## src/rtl/gfg_spi_master_pkg.sv

```systemverilog
// Shared definitions for the gfg SPI register link: opcodes, command byte layout
// and the master frame state encoding.
package gfg_spi_master_pkg;

    localparam logic [1:0] GFG_SPI_OP_WRITE = 2'b10;
    localparam logic [1:0] GFG_SPI_OP_READ  = 2'b01;
    localparam logic [1:0] GFG_SPI_OP_NOP   = 2'b00;

    localparam int CMD_ADDR_W = 5;

    typedef enum logic [2:0] {
        ST_IDLE,
        ST_SETUP,
        ST_SHIFT,
        ST_GAP,
        ST_HOLD,
        ST_FINISH
    } frame_state_t;

    // Command byte: op at [7:6], reserved zero at [5], address at [4:0].
    function automatic logic [7:0] cmd_byte(input logic [1:0] op,
                                            input logic [CMD_ADDR_W-1:0] addr);
        return {op, 1'b0, addr};
    endfunction

endpackage

```

## src/rtl/gfg_spi_master_bit_engine.sv

```systemverilog
// Serialises one byte per start pulse: SCLK low half (MOSI valid), rising edge
// samples MISO, high half, eight times. Idles with SCLK high.
module gfg_spi_master_bit_engine #(
    parameter int CLK_DIV = 5
) (
    input  logic       clk,
    input  logic       rst_n,
    input  logic       start,
    input  logic       clear,
    input  logic [7:0] byte_in,
    input  logic       miso,
    output logic       byte_done,
    output logic [7:0] byte_out,
    output logic       sclk,
    output logic       mosi
);

    localparam int DW = $clog2(CLK_DIV);

    logic          active;
    logic          high_phase;
    logic [DW-1:0] div_cnt;
    logic [2:0]    bit_cnt;
    logic [7:0]    tx;
    logic [7:0]    rx;
    logic          half_end;

    assign half_end = (div_cnt == DW'(CLK_DIV - 1));

    always_ff @(posedge clk or negedge rst_n) begin
        if (!rst_n) begin
            active     <= 1'b0;
            high_phase <= 1'b0;
            div_cnt    <= '0;
            bit_cnt    <= '0;
            tx         <= '0;
            rx         <= '0;
        end else if (clear) begin
            active     <= 1'b0;
            high_phase <= 1'b0;
            div_cnt    <= '0;
            bit_cnt    <= '0;
        end else if (start) begin
            active     <= 1'b1;
            high_phase <= 1'b0;
            div_cnt    <= '0;
            bit_cnt    <= '0;
            tx         <= byte_in;
        end else if (active) begin
            if (half_end) begin
                div_cnt <= '0;
                if (!high_phase) begin
                    // SCLK rises on this edge; capture the slave's bit here.
                    high_phase <= 1'b1;
                    rx         <= {rx[6:0], miso};
                end else if (bit_cnt == 3'd7) begin
                    active     <= 1'b0;
                    high_phase <= 1'b0;
                end else begin
                    bit_cnt    <= bit_cnt + 3'd1;
                    high_phase <= 1'b0;
                    tx         <= {tx[6:0], 1'b0};
                end
            end else begin
                div_cnt <= div_cnt + 1'b1;
            end
        end
    end

    assign byte_done = active & high_phase & half_end & (bit_cnt == 3'd7);
    assign byte_out  = rx;
    assign sclk      = ~(active & ~high_phase);
    assign mosi      = tx[7];

endmodule

```

## src/rtl/gfg_spi_master.sv

```systemverilog
// SPI register-command master: frame FSM, byte sequencing, inter-byte gap and
// read-data assembly around the bit engine.
module gfg_spi_master
    import gfg_spi_master_pkg::*;
#(
    parameter int NUM_REGISTERS          = 32,
    parameter int REGISTER_WIDTH         = 32,
    parameter int CLK_DIV                = 5,
    parameter int GAP_CYCLES             = 10,
    parameter int DESELECT_BETWEEN_BYTES = 0,
    localparam int AW = (NUM_REGISTERS > 1) ? $clog2(NUM_REGISTERS) : 1
) (
    input  logic                      i_sys_clk,
    input  logic                      i_arst_n,
    input  logic                      i_cmd_valid,
    output logic                      o_cmd_ready,
    input  logic [1:0]                i_cmd_op,
    input  logic [AW-1:0]             i_cmd_addr,
    input  logic [REGISTER_WIDTH-1:0] i_cmd_wdata,
    input  logic                      i_abort,
    output logic                      o_done,
    output logic                      o_aborted,
    output logic [REGISTER_WIDTH-1:0] o_rd_data,
    output logic                      o_spi_clk,
    output logic                      o_spi_mosi,
    input  logic                      i_spi_miso,
    output logic                      o_spi_ss_n
);

    localparam int NB      = REGISTER_WIDTH / 8;
    localparam int CNT_MAX = (CLK_DIV > GAP_CYCLES) ? CLK_DIV : GAP_CYCLES;
    localparam int CW      = $clog2(CNT_MAX + 1);
    localparam int BW      = $clog2(NB + 2);

    frame_state_t              state, next;
    logic [CW-1:0]             cnt;
    logic [BW-1:0]             byte_idx;
    logic [BW-1:0]             last_idx;
    logic [1:0]                op_q;
    logic [CMD_ADDR_W-1:0]     addr_q;
    logic [REGISTER_WIDTH-1:0] wdata_q;
    logic [REGISTER_WIDTH-1:0] rd_shift;
    logic                      aborted_q;
    logic                      accept;
    logic                      start;
    logic                      clear;
    logic                      abort_go;
    logic                      byte_done;
    logic [7:0]                byte_in;
    logic [7:0]                byte_out;

    assign accept  = i_cmd_valid & (state == ST_IDLE);
    assign byte_in = (byte_idx == '0) ? cmd_byte(op_q, addr_q)
                                      : wdata_q[REGISTER_WIDTH-1 -: 8];

    always_comb begin
        next     = state;
        start    = 1'b0;
        clear    = 1'b0;
        abort_go = 1'b0;
        case (state)
            ST_IDLE:   if (accept) next = ST_SETUP;
            ST_SETUP:  if (cnt == CW'(CLK_DIV - 1)) begin
                           next  = ST_SHIFT;
                           start = 1'b1;
                       end
            ST_SHIFT:  if (byte_done) next = (byte_idx == last_idx) ? ST_HOLD : ST_GAP;
            ST_GAP:    if (cnt == CW'(GAP_CYCLES - 1)) begin
                           next  = ST_SHIFT;
                           start = 1'b1;
                       end
            ST_HOLD:   if (cnt == CW'(CLK_DIV - 1)) next = ST_FINISH;
            ST_FINISH: next = ST_IDLE;
            default:   next = ST_IDLE;
        endcase
        // Abort overrides every busy transition and parks the bit engine.
        if (i_abort && state != ST_IDLE && state != ST_FINISH) begin
            next     = ST_FINISH;
            start    = 1'b0;
            clear    = 1'b1;
            abort_go = 1'b1;
        end
    end

    always_ff @(posedge i_sys_clk or negedge i_arst_n) begin
        if (!i_arst_n) begin
            state     <= ST_IDLE;
            cnt       <= '0;
            byte_idx  <= '0;
            last_idx  <= '0;
            op_q      <= '0;
            addr_q    <= '0;
            wdata_q   <= '0;
            rd_shift  <= '0;
            aborted_q <= 1'b0;
            o_rd_data <= '0;
        end else begin
            state <= next;
            if (next != state) begin
                cnt <= '0;
            end else if (state == ST_SETUP || state == ST_GAP || state == ST_HOLD) begin
                cnt <= cnt + 1'b1;
            end
            if (accept) begin
                op_q      <= i_cmd_op;
                addr_q    <= CMD_ADDR_W'(i_cmd_addr);
                wdata_q   <= i_cmd_wdata;
                byte_idx  <= '0;
                last_idx  <= (i_cmd_op == GFG_SPI_OP_WRITE || i_cmd_op == GFG_SPI_OP_READ)
                             ? BW'(NB) : '0;
                aborted_q <= 1'b0;
            end
            if (abort_go) aborted_q <= 1'b1;
            if (byte_done && !abort_go) begin
                byte_idx <= byte_idx + 1'b1;
                // The command byte's MISO bits are never part of the read value.
                if (byte_idx != '0) begin
                    wdata_q  <= wdata_q << 8;
                    rd_shift <= (rd_shift << 8) | REGISTER_WIDTH'(byte_out);
                end
            end
            if (state == ST_HOLD && next == ST_FINISH && op_q == GFG_SPI_OP_READ) begin
                o_rd_data <= rd_shift;
            end
        end
    end

    gfg_spi_master_bit_engine #(
        .CLK_DIV(CLK_DIV)
    ) u_bit_engine (
        .clk      (i_sys_clk),
        .rst_n    (i_arst_n),
        .start    (start),
        .clear    (clear),
        .byte_in  (byte_in),
        .miso     (i_spi_miso),
        .byte_done(byte_done),
        .byte_out (byte_out),
        .sclk     (o_spi_clk),
        .mosi     (o_spi_mosi)
    );

    assign o_cmd_ready = (state == ST_IDLE);
    assign o_done      = (state == ST_FINISH);
    assign o_aborted   = (state == ST_FINISH) & aborted_q;
    assign o_spi_ss_n  = !(state == ST_SETUP || state == ST_SHIFT || state == ST_HOLD ||
                           (state == ST_GAP && (DESELECT_BETWEEN_BYTES == 0 ||
                                                cnt == CW'(GAP_CYCLES - 1))));

endmodule

```

## config.mk

```make
export PLATFORM = ihp-sg13g2
export DESIGN_NAME = gfg_spi_master
export DESIGN_NICKNAME = d
export VERILOG_FILES = /design/src/rtl/gfg_spi_master_pkg.sv /design/src/rtl/gfg_spi_master_bit_engine.sv /design/src/rtl/gfg_spi_master.sv
export SDC_FILE = /design/constraint.sdc
export NUM_CORES = 1
export LEC_CHECK = 0
export BUFFER_PORTS_ARGS = -buffer_cell sg13g2_buf_4
export CAP_MARGIN = 15
export CORE_ASPECT_RATIO = 0.9
export CORE_MARGIN = 30
export CORE_UTILIZATION = 35
export CTS_CLUSTER_SIZE = 7
export DETAILED_ROUTE_END_ITERATION = 10
export MAX_ROUTING_LAYER = Metal4
export PLACE_DENSITY = 0.65
export SLEW_MARGIN = 20
export SYNTH_ARGS = -nofsm -noshare
export SYNTH_HDL_FRONTEND = slang
export SYNTH_SLANG_ARGS = --single-unit
```

## constraint.sdc

```tcl
create_clock -name i_sys_clk -period 2.1 [get_ports i_sys_clk]
set_input_delay 0.105 -clock i_sys_clk [delete_from_list [all_inputs] [get_ports i_sys_clk]]
set_output_delay 0.105 -clock i_sys_clk [all_outputs]
set_load 0.03 [all_outputs]
```

After elaboration in Yosys (flattened, before gate mapping)

Index checks and enable logic that the tools add are counted.

Add/subtract/negate cells: 4
Eq/ne operators: 18
Multiplexer cells: 50
Bitwise logic cells: 11
Reductions and logical operators: 31

Operators by type and width:

| operator                                            | number |
|---|---|
| two-way mux 32 bit                                  | 3 |
| two-way mux 3 bit                                   | 20 |
| two-way mux 8 bit                                   | 6 |
| OR 32 x 8 -> 32 bit                                 | 1 |
| two-way mux 1 bit                                   | 17 |
| equality test 3 bit, second input constant          | 5 |
| one-hot mux 3 bit (5 select lines)                  | 1 |
| nonzero test 3 bit                                  | 5 |
| nonzero test 2 bit                                  | 6 |
| AND reduction 5 bit                                 | 2 |
| adder 3 x 1 -> 3 bit, second input constant         | 3 |
| two-way mux 4 bit                                   | 2 |
| AND 1 bit                                           | 6 |
| equality test 3 x 2 -> 1 bit, second input constant | 2 |
| zero test 3 bit                                     | 2 |
| logical OR 1 bit                                    | 6 |
| != test 3 bit, second input constant                | 2 |
| logical AND 1 bit                                   | 5 |
| adder 4 x 1 -> 4 bit, second input constant         | 1 |
| equality test 2 x 1 -> 1 bit, second input constant | 2 |
| equality test 4 x 3 -> 1 bit, second input constant | 1 |
| equality test 4 bit, second input constant          | 1 |
| inverter 1 bit                                      | 4 |
| AND reduction 2 bit                                 | 2 |
| other kinds (8)                                     | 9 |

Register bits: 141
Word-level logic and storage cells: 130

Logic depth before layout (Yosys ltp)

Gate-level depths: netlist of run 1.

Depth after elaboration: 9
Gate-level depth with buffers: 9

By module

A second synthesis of run 1 with hierarchy kept.

Cells, all modules: 488
Area total of the unflattened synthesis: 11548.3 sq um

Modules (own cells, without submodules):

| module                    | times used | cells an instance | area an instance (sq um) | sequential area each (sq um) |
|---|---|---|---|---|
| gfg_spi_master            | 1          | 376               | 9445.7                   | 5633.7 |
| gfg_spi_master_bit_engine | 1          | 112               | 2102.5                   | 1175.7 |

Worst setup path after synthesis of run 1

Ideal clock, no wire load.

Path type: reg-to-reg
From: reg state[0]
To: reg op_q[1]
Setup time: 0.122 ns
Arrival time: 1.371 ns
Required time: 1.978 ns
Path slack: 0.607 ns
Cell stages (with the launch flop): 8
Path buffers: 4
Period minus slack after synthesis: 1.493 ns
Cells stage by stage: dfrbpq_1 > buf_4 > nor3_1 > and2_1 > buf_2 > buf_2 > buf_2 > mux2_1

Longest elaborated chain between the ends: 2

RTL lines:

| what                   | RTL line              | text |
|---|---|---|
| from (decl)            | gfg_spi_master.sv:35  | `frame_state_t state, next;` |
| from (signal assigned) | gfg_spi_master.sv:98  | `state <= next;` |
| zero test 3 bit        | n/a                   |  |
| named net o_cmd_ready  | gfg_spi_master.sv:16  | `output logic o_cmd_ready,` |
| AND 1 bit              | gfg_spi_master.sv:52  | `assign accept = i_cmd_valid & (state == ST_IDLE);` |
| to (signal assigned)   | gfg_spi_master.sv:105 | `op_q <= i_cmd_op;` |
| to (decl)              | gfg_spi_master.sv:39  | `logic [1:0] op_q;` |

The timed path passes the listed nets, and every way through them passes these cells.
A chain may end at the register's enable or synchronous reset.

Final worst setup path of run 1

From: reg state[1]
To: reg o_rd_data[19]

Longest elaborated chain between the ends: 8

RTL lines:

| what                               | RTL line                                   | text |
|---|---|---|
| zero test 3 bit                    | gfg_spi_master.sv:52, gfg_spi_master.sv:61 |  |
| AND 1 bit                          | gfg_spi_master.sv:52                       |  |
| two-way mux 3 bit                  | gfg_spi_master.sv:62                       | `ST_IDLE: if (accept) next = ST_SETUP;` |
| one-hot mux 3 bit (5 select lines) | gfg_spi_master.sv:61                       | `case (state)` |
| two-way mux 3 bit                  | gfg_spi_master.sv:77                       | `if (i_abort && state != ST_IDLE && state != ST_FINISH) begin` |
| equality test 3 bit                | gfg_spi_master.sv:122                      | `if (state == ST_HOLD && next == ST_FINISH && op_q == GFG_SPI_OP_READ) begin` |
| logical AND 1 bit (*) (2 in a row) | gfg_spi_master.sv:122                      |  |
| to (signal assigned)               | gfg_spi_master.sv:123                      | `o_rd_data <= rd_shift;` |
| to (decl)                          | gfg_spi_master.sv:23                       | `output logic [REGISTER_WIDTH-1:0] o_rd_data,` |

Every way passes the cells marked *; elsewhere a longest branch is shown, timed or not.

==> run_results.csv, run 1 <==
group,metric,value,unit
pwr,clkPwrFrac,0.371,
route,ant_nets,0,
pwr,ir_drop,12.2,mV
route,drt_pass1_iterations,4,
placed_design,gp_congestion,0.632,
sta,slew_headroom,0.819,
sta,clock_skew,0.0106,ns
sta,worstMarginPinSlew,0.453,ns
clock_tree,htreeDepth,5,
synthesis,yosysSeqAreaShare,0.594,
floorplan,num_rows,45,
synthesis,avgSynthCellArea,23.9,um2
route,vias,4081,
pwr,combPwrFrac,0.126,
sta,fin_tns_setup,0,ns
pwr,p_int,7030,uW
final_layout,area_growth,26.1,%
clock_tree,numCtsBuffers,49,
outcome,violations,"max-fanout violations",
final_layout,finalNetCount,697,
synthesis,syn_inst,480,
worst_setup_path,crit_path_end_kind,"register",
sta,worst_slack,0.392,ns
floorplan,start_util,0.354,
route,drtIter0Drc,195,
final_layout,fin_util,0.446,
placed_design,dpl_worst_slack,0.391,ns
global_route,grt_pass1_vias,4602,
global_route,grt-ovfl-total,0,
route,avgViaCountPerCell,6.16,
min_path,hp-class,"input port to register",
worst_setup_path,r2r_cells,8,
synthesis,syn_nets,524,
clock_tree,path_clk_slew,0.03,ns
sta,fmax,586,MHz
floorplan,io_pins,82,
clock_tree,ctsHoldBuffers,19,
final_layout,stdcell_area,0.0145,mm2
global_route,grt_max_degree,17,
worst_setup_path,r2r_slack,0.39,ns
final_layout,fillCellCount,1794,
placed_design,place_area,0.0126,mm2
synthesis,ys_warn_count,1,
worst_setup_path,crit_type,"register to register",
placed_design,dp_hpwl,15400,um
floorplan,nWellTaps,0,
synthesis,synth_area,0.0115,mm2
route,post_drt_wl_per_cell,30.4,um
global_route,grt_util_all_layers,0.0655,
global_route,antenna_found_initial,0,
sta,hold_viol,0,
pwr,power_frac_seq,0.503,
worst_setup_path,cp.required,2.35,ns
worst_setup_path,arrival,1.95,ns
route,drcViolationCount,0,
synthesis,yosys_most_used_dff,"dfrbpq_1",
synthesis,synth_common_cells,"146 x mux2_1, 139 x dfrbpq_1, 33 x nand2_1",
sta,slew_violations,0,
sta,setup_viol_count_final,0,
outcome,status,"finished with violations",
pwr,p_per_area,596,mW/mm2
global_route,metal4_usage,0.000294,
min_path,holdPathStages,3,
pwr,sw_frac_of_total,0.183,
sta,finalCritPeriodShare,0.813,
clock_tree,cts_buffer_depth,3,
floorplan,die_w,251,um
pwr,total_power,8620,uW
sta,min_period,1.71,ns
global_route,grt_pass1_wl,32000,um
pwr,leakage,1.25,uW
sta,rsz0062_at_grt,"no",
global_route,grt.busiest_layer,"Metal2",
synthesis,yosys.cell_types.count,34,
clock_tree,clkSinkCount,139,
clock_tree,root_buffer,"buf_8",
clock_tree,cts_tree,"done",
final_layout,layout-drive-gt1-share,0.215,
floorplan,core-area,0.0324,mm2
synthesis,yosys.area.top_type,"dfrbpq_1",
synthesis,ys_ff_latch,139,
global_route,metal2_usage,0.123,
synthesis,synthTopCellsByArea,"dfrbpq_1 59%, mux2_1 23%, nand2_1 2.1%",
clock_tree,clk_latency,0.37,ns
clock_tree,cts_setup_buffers,0,
floorplan,fp.dieH,232,um
synthesis,netlist.area_leader.share,0.594,
final_layout,diodes,0,
flow_run,maxCapViolCount,0,
pwr,switchingPower,1580,uW
synthesis,yosysMostFrequentCell,"mux2_1",
floorplan,dieArea,0.0581,mm2
placed_design,port_buffers,81,
route,wirelength,20100,um
worst_setup_path,start_kind,"register",
clock_tree,ctsResizeCount,0,
global_route,use_metal3,0.0719,
sta,drv_fanout,1,
worst_setup_path,path_max_fanout,8,
## layout make-up
| type | count | area, um2 | area share |
|---|---|---|---|
| sequential | 139 | 6810 | 0.471 |
| multi-input combinational | 300 | 4140 | 0.286 |
| timing repair buffer | 155 | 1910 | 0.132 |
| clock buffer | 49 | 1500 | 0.104 |
| clock inverter | 11 | 59.9 | 0.00414 |
| inverter | 8 | 43.5 | 0.00301 |
## cells by family (layout without fill, tap and decap cells)
logic type | Yosys count | after routing | share of synthesized area
AOI/OAI and AO/OA | 38 | 38 | 0.0319
xor gates and xnor gates | 9 | 9 | 0.0114
buffers and inverters | 41 | 223 | 0.0455
DFF | 139 | 139 | 0.594
muxes | 148 | 148 | 0.234
and+or+nand+nor | 105 | 105 | 0.0832
## placed cells by master (no fill, tap or decap), types with 7 or more instances in the layout
| master | Yosys | layout |
|---|---|---|
| a21oi_1 | 15 | 15 |
| buf_1 | 10 | 53 |
| buf_16 | 3 | 16 |
| buf_4 | 11 | 82 |
| buf_8 | 2 | 34 |
| dfrbpq_1 | 139 | 139 |
| dlygate4sd3_1 | 0 | 19 |
| inv_1 | 8 | 19 |
| mux2_1 | 146 | 146 |
| nand2_1 | 33 | 33 |
| nand3_1 | 10 | 10 |
| nor2_1 | 14 | 14 |
| nor2b_1 | 7 | 7 |
| nor3_1 | 8 | 8 |
| o21ai_1 | 16 | 16 |
## worst max-delay path: stages, from the launching register on
cell,delay (ns)
dfrbpq_1,0.25
buf_1,0.18
nor2_1,0.14
nand4_1,0.09
nand2_1,0.09
o21ai_1,0.26
buf_8,0.17
buf_1,0.20
mux2_1,0.21
## sequential cells by signal, indices dropped and copies added, names as in the netlist
name	cells
o_rd_data	32
rd_shift	32
wdata_q	32
u_bit_engine.byte_out	8
u_bit_engine.tx	8
addr_q	5
cnt	4
byte_idx	3
state	3
u_bit_engine.bit_cnt	3
u_bit_engine.div_cnt	3
op_q	2
aborted_q	1
last_idx	1
u_bit_engine.active	1
u_bit_engine.high_phase	1
## power by group through the flow
stage          sequential, uW  combinational (uW)  clock (uW)
6_report                 4330                1080        3200
4_1_cts                  4340                1090        3240
3_3_place_gp             4360                1030           0
3_5_place_dp             4370                1050           0
2_1_floorplan            4280                 817           0
5_1_grt                  4370                1180        3370
## layer usage
metal   routed length, um  vias to the layer above
Metal2              11500                     1839
Metal3               8280                       74
Metal4                380                        0
Metal5                  0                        -
Metal1                  -                     2168
## worst paths after layout
check	startpoint	to
setup / recovery	state[1]	o_rd_data[19]
min in group asynchronous	i_arst_n	wdata_q[7]
setup reg to reg	state[1]	o_rd_data[19]
max in group asynchronous	i_arst_n	wdata_q[16]
hold / removal	i_cmd_wdata[18]	wdata_q[18]
hold reg to reg	wdata_q[15]	wdata_q[23]
## metrics by stage
| stage | cells | hold WS (ns) |
|---|---|---|
| after floorplan | 480 | 0.201 |
| after global placement | 583 | 0.280 |
| after detailed placement | 583 | 0.284 |
| after CTS | 662 | 0.00297 |
| after global routing | 662 | 0.00640 |
| final | 662 | 0.0315 |
Power figures use the tool's default switching activity.
==> inputs of run 2 (changes only) <==
==> constraint.sdc (replaced) <==
create_clock -name i_sys_clk -period 1.8 [get_ports i_sys_clk]
set_input_delay 0.09 -clock i_sys_clk [delete_from_list [all_inputs] [get_ports i_sys_clk]]
set_output_delay 0.09 -clock i_sys_clk [all_outputs]
set_load 0.03 [all_outputs]
==> run_results.csv, run 2 (synthesized netlist as in run 1, its figures left out) <==
group,metric,value,unit
global_route,grt_pass1_wl,31900,um
worst_setup_path,crit_buf_inv,2,
worst_setup_path,arrival,1.85,ns
clock_tree,ctsResizeCount,0,
floorplan,fp.dieH,232,um
clock_tree,cts_buffer_depth,3,
pwr,leakage,1.24,uW
route,drt_pass1_iterations,4,
pwr,ir_drop,9.20,mV
placed_design,dp_hpwl,15600,um
sta,min_period,1.60,ns
placed_design,port_buffers,81,
route,post_drt_wl_per_cell,30.4,um
placed_design,dpl_worst_slack,0.215,ns
sta,fmax,625,MHz
sta,slew_headroom,0.837,
floorplan,num_rows,45,
outcome,status,"finished with violations",
final_layout,finalNetCount,711,
final_layout,final_cell_mix,"146 x mux2_1, 139 x dfrbpq_1, 81 x buf_4",
clock_tree,cts_setup_buffers,0,
final_layout,largestRegisters,"o_rd_data (32), rd_shift (32), wdata_q (32)",
worst_setup_path,path_cells,"nand4_1, nor3_2, and4_1, o21ai_1, buf_2, buf_1, mux2_1",
floorplan,nWellTaps,0,
sta,setup_viol_count_final,0,
route,top_layer,"Metal4",
sta,hold_viol,0,
clock_tree,clk_latency,0.37,ns
clock_tree,root_buffer,"buf_8",
floorplan,start_util,0.354,
pwr,total_power,10100,uW
clock_tree,path_clk_slew,0.02,ns
outcome,violations,"max-fanout violations",
final_layout,layout-drive-gt1-share,0.223,
sta,fin_tns_setup,0,ns
worst_setup_path,path_depth,7,
worst_setup_path,r2r_cells,7,
sta,finalCritPeriodShare,0.889,
global_route,grt_pass1_vias,4544,
floorplan,core-area,0.0324,mm2
floorplan,dieArea,0.0581,mm2
global_route,grt_util_all_layers,0.0661,
sta,clock_skew,0.00799,ns
floorplan,die_w,251,um
worst_setup_path,crit_path_top_delay_cell,"dfrbpq_1",
final_layout,fin_util,0.454,
route,drcViolationCount,0,
clock_tree,clkSinkCount,139,
global_route,grt_max_degree,17,
final_layout,final_common_cell,"mux2_1",
sta,worst_slack,0.200,ns
route,drtIter0Drc,202,
min_path,hp-class,"input port to register",
final_layout,area_growth,28.4,%
worst_setup_path,start_kind,"register",
sta,worstMarginPinSlew,0.410,ns
worst_setup_path,critPathTopFamily,"simple AND/OR/NAND/NOR gates",
placed_design,gp_congestion,0.625,
sta,hold-worst-slack,0.0148,ns
worst_setup_path,max_stage_delay,0.24,ns
route,ant_nets,0,
route,vias,4118,
final_layout,diodes,0,
pwr,p_per_area,687,mW/mm2
sta,rsz0062_at_grt,"no",
worst_setup_path,crit_path_end_kind,"register",
floorplan,io_pins,82,
route,avgViaCountPerCell,6.09,
sta,slew_violations,0,
flow_run,maxCapViolCount,0,
worst_setup_path,path_max_fanout,8,
clock_tree,numCtsBuffers,49,
worst_setup_path,crit_type,"register to register",
clock_tree,cts_tree,"done",
global_route,grt-ovfl-total,0,
sta,drv_fanout,1,
route,dr_wl_metal3,8520,um
route,dr_wl_metal4,251,um
min_path,holdPathStages,3,
route,wirelength,20500,um
global_route,antenna_found_initial,0,
route,wl_metal2,11700,um
worst_setup_path,cp.required,2.05,ns
clock_tree,htreeDepth,5,
[run 2: cell types whose count changed in the layout (fill, tap and decap cells not counted), sizes merged]
cell         change
buf              +1
dlygate4sd3     +13
[run 2: layer usage]
metal	GRT usage	vias to the layer above
Metal5	-	-
Metal4	0	0
Metal3	0.0737	55
Metal2	0.123	1873
Metal1	-	2190
[run 2: worst min-delay path: stages]
cell	delay, ns
buf_4	0.07
nand2_1	0.10
o21ai_1	0.08
[run 2: what timing repair did]
action,CTS,global route
endpoints found under the hold margin,30,6
hold buffers,26,6
endpoints found under the setup margin,0,0
[run 2: per-stage QoR]
stage                     cell area, um2  cells
after global routing               14700    676
after floorplan                    11500    480
after detailed placement           12600    584
final                              14700    676
after global placement             12600    584
after CTS                          14600    670
[run 2: power by group]
group | switching [uW] | internal [uW]
logic | 573 | 744
clock network | 1090 | 2650
registers | 193 | 4860
total | 1860 | 8250
[run 2: worst paths after layout]
path,from,to,slack [ns]
worst max-delay path,u_bit_engine.bit_cnt[0],o_rd_data[5],0.20
max in group asynchronous,i_arst_n,rd_shift[24],0.87
worst min-delay path,i_cmd_valid,last_idx[2],0.01
worst min register to register,wdata_q[7],wdata_q[7],0.30
min in group asynchronous,i_arst_n,o_rd_data[0],0.33
worst max register to register,u_bit_engine.bit_cnt[0],o_rd_data[5],0.20
[run 2: layout make-up]
type / count / area, um2
Sequential cell: 139 / 6810
Fill cell: 1784 / 17700
Multi-Input combinational cell: 300 / 4140
Clock inverter: 11 / 59.9
Clock buffer: 49 / 1500
Inverter: 8 / 43.5
Timing Repair Buffer: 169 / 2170
==> inputs of run 3 (changes only) <==
--- a/config.mk
+++ b/config.mk
@@ -7,13 +7,15 @@
 export LEC_CHECK = 0
 export BUFFER_PORTS_ARGS = -buffer_cell sg13g2_buf_4
 export CAP_MARGIN = 15
+export CELL_PAD_IN_SITES_DETAIL_PLACEMENT = 1
+export CELL_PAD_IN_SITES_GLOBAL_PLACEMENT = 2
 export CORE_ASPECT_RATIO = 0.9
 export CORE_MARGIN = 30
 export CORE_UTILIZATION = 35
 export CTS_CLUSTER_SIZE = 7
 export DETAILED_ROUTE_END_ITERATION = 10
 export MAX_ROUTING_LAYER = Metal4
-export PLACE_DENSITY = 0.65
+export PLACE_DENSITY = 0.8
 export SLEW_MARGIN = 20
 export SYNTH_ARGS = -nofsm -noshare
 export SYNTH_HDL_FRONTEND = slang
==> constraint.sdc (replaced) <==
create_clock -name i_sys_clk -period 1.85 [get_ports i_sys_clk]
set_input_delay 0.0925 -clock i_sys_clk [delete_from_list [all_inputs] [get_ports i_sys_clk]]
set_output_delay 0.0925 -clock i_sys_clk [all_outputs]
set_load 0.03 [all_outputs]
==> run_results.csv, run 3 (synthesized netlist as in run 1, its figures left out) <==
group,metric,value,unit
clock_tree,cts_tree,"done",
placed_design,dpl_worst_slack,0.175,ns
pwr,ir_drop,8.82,mV
floorplan,nWellTaps,0,
final_layout,diodes,0,
min_path,hp-start,"i_cmd_wdata[24]",
sta,finalCritPeriodShare,0.899,
placed_design,gp_congestion,0.684,
route,wirelength,21200,um
final_layout,final_common_cell,"mux2_1",
worst_setup_path,r2r_slack,0.19,ns
placed_design,port_buffers,81,
sta,drv_fanout,1,
global_route,grt_max_degree,17,
route,drtIter0Drc,176,
worst_setup_path,crit_type,"register to register",
clock_tree,htreeDepth,5,
floorplan,io_pins,82,
placed_design,dp_hpwl,16000,um
global_route,grt_pass1_vias,4584,
clock_tree,root_buffer,"buf_8",
clock_tree,clkSinkCount,139,
floorplan,num_rows,45,
clock_tree,cts_setup_buffers,0,
global_route,grt-ovfl-total,0,
sta,min_period,1.66,ns
sta,hold_viol,0,
worst_setup_path,start_kind,"register",
worst_setup_path,setup.worst_path.start,"byte_idx[2]",
min_path,hp-class,"input port to register",
route,post_drt_wl_per_cell,31.9,um
route,vias,4053,
final_layout,final_cell_mix,"146 x mux2_1, 139 x dfrbpq_1, 82 x buf_4",
final_layout,area_growth,26.7,%
final_layout,layout-drive-gt1-share,0.224,
global_route,antenna_found_initial,0,
route,avgViaCountPerCell,6.09,
floorplan,core-area,0.0324,mm2
sta,worst_slack,0.187,ns
floorplan,start_util,0.354,
sta,setup_viol_count_final,0,
floorplan,die_w,251,um
sta,rsz0062_at_grt,"no",
route,drt_pass1_iterations,4,
clock_tree,clk_latency,0.37,ns
final_layout,largestRegisters,"o_rd_data (32), rd_shift (32), wdata_q (32)",
sta,fmax,601,MHz
worst_setup_path,cp.required,2.10,ns
worst_setup_path,path_max_fanout,7,
global_route,grt_util_all_layers,0.0675,
sta,hold-worst-slack,0.0244,ns
worst_setup_path,r2r_cells,6,
sta,slew_headroom,0.775,
min_path,holdPathStages,3,
outcome,status,"finished with violations",
clock_tree,ctsHoldBuffers,23,
clock_tree,cts_buffer_depth,3,
final_layout,finalNetCount,700,
route,ant_nets,0,
clock_tree,numCtsBuffers,49,
sta,fin_tns_setup,0,ns
clock_tree,ctsResizeCount,0,
min_path,holdPathEnd,"wdata_q[24]",
outcome,violations,"max-fanout violations",
global_route,grt_pass1_wl,32900,um
floorplan,dieArea,0.0581,mm2
worst_setup_path,arrival,1.91,ns
floorplan,fp.dieH,232,um
sta,slew_violations,0,
worst_setup_path,crit_path_end_kind,"register",
flow_run,maxCapViolCount,0,
pwr,p_per_area,675,mW/mm2
worst_setup_path,reg2reg_from,"byte_idx[2]",
sta,worstMarginPinSlew,0.565,ns
sta,clock_skew,0.0152,ns
pwr,leakage,1.20,uW
clock_tree,path_clk_slew,0.03,ns
worst_setup_path,r2r-end,"o_rd_data[30]",
route,drcViolationCount,0,
-- run 3: cell count changes in the layout (fill, tap and decap cells not counted), sizes merged --
cell         change
dlygate4sd3      -9
buf              -2
-- run 3: worst max-delay path by stage --
stage | to | slack [ns] | depth (start not counted)
final | o_rd_data[30] | 0.19 | 6
after global routing | o_rd_data[30] | 0.03 | 6
after CTS | o_rd_data[30] | 0.15 | 6
after detailed placement | o_rd_data[30] | 0.18 | 6
after global placement | o_rd_data[22] | 0.24 | 6
after floorplan | op_q[1] | 0.36 | 7
-- run 3: metal layers --
layer | wire length (um) | track usage | share of wire
Metal3 | 9910 | 0.0842 | 0.47
Metal2 | 11200 | 0.114 | 0.53
Metal4 | 76 | 0 | 0.0036
Metal5 | 0 | - | 0
-- run 3: power breakdown --
group          internal (uW)  switching [uW]
clock                   2580            1090
combinational            701             531
sequential              4730             192
-- run 3: layout make-up --
class	count	area, um2
clock buffer	49	1500
multi-input combinational	300	4140
timing repair buffer	158	1980
clock inverter	11	59.9
inverter	8	43.5
sequential	139	6810
fill	1979	17900
-- run 3: metrics by stage --
stage,total power (uW),instances,cell area (um2),utilization
3_3_place_gp,6120,582,12600,0.389
5_1_grt,10200,665,14500,0.448
2_1_floorplan,5790,480,11500,-
6_report,9820,665,14500,0.448
3_5_place_dp,6160,582,12600,0.389
4_1_cts,9890,665,14500,0.448
-- run 3: critical path: stages (launching register included) --
cell and delay [ns]:
dfrbpq_1 0.22, xnor2_1 0.13, nand2_1 0.13, and4_1 0.13
o21ai_1 0.45, buf_1 0.28, mux2_1 0.20
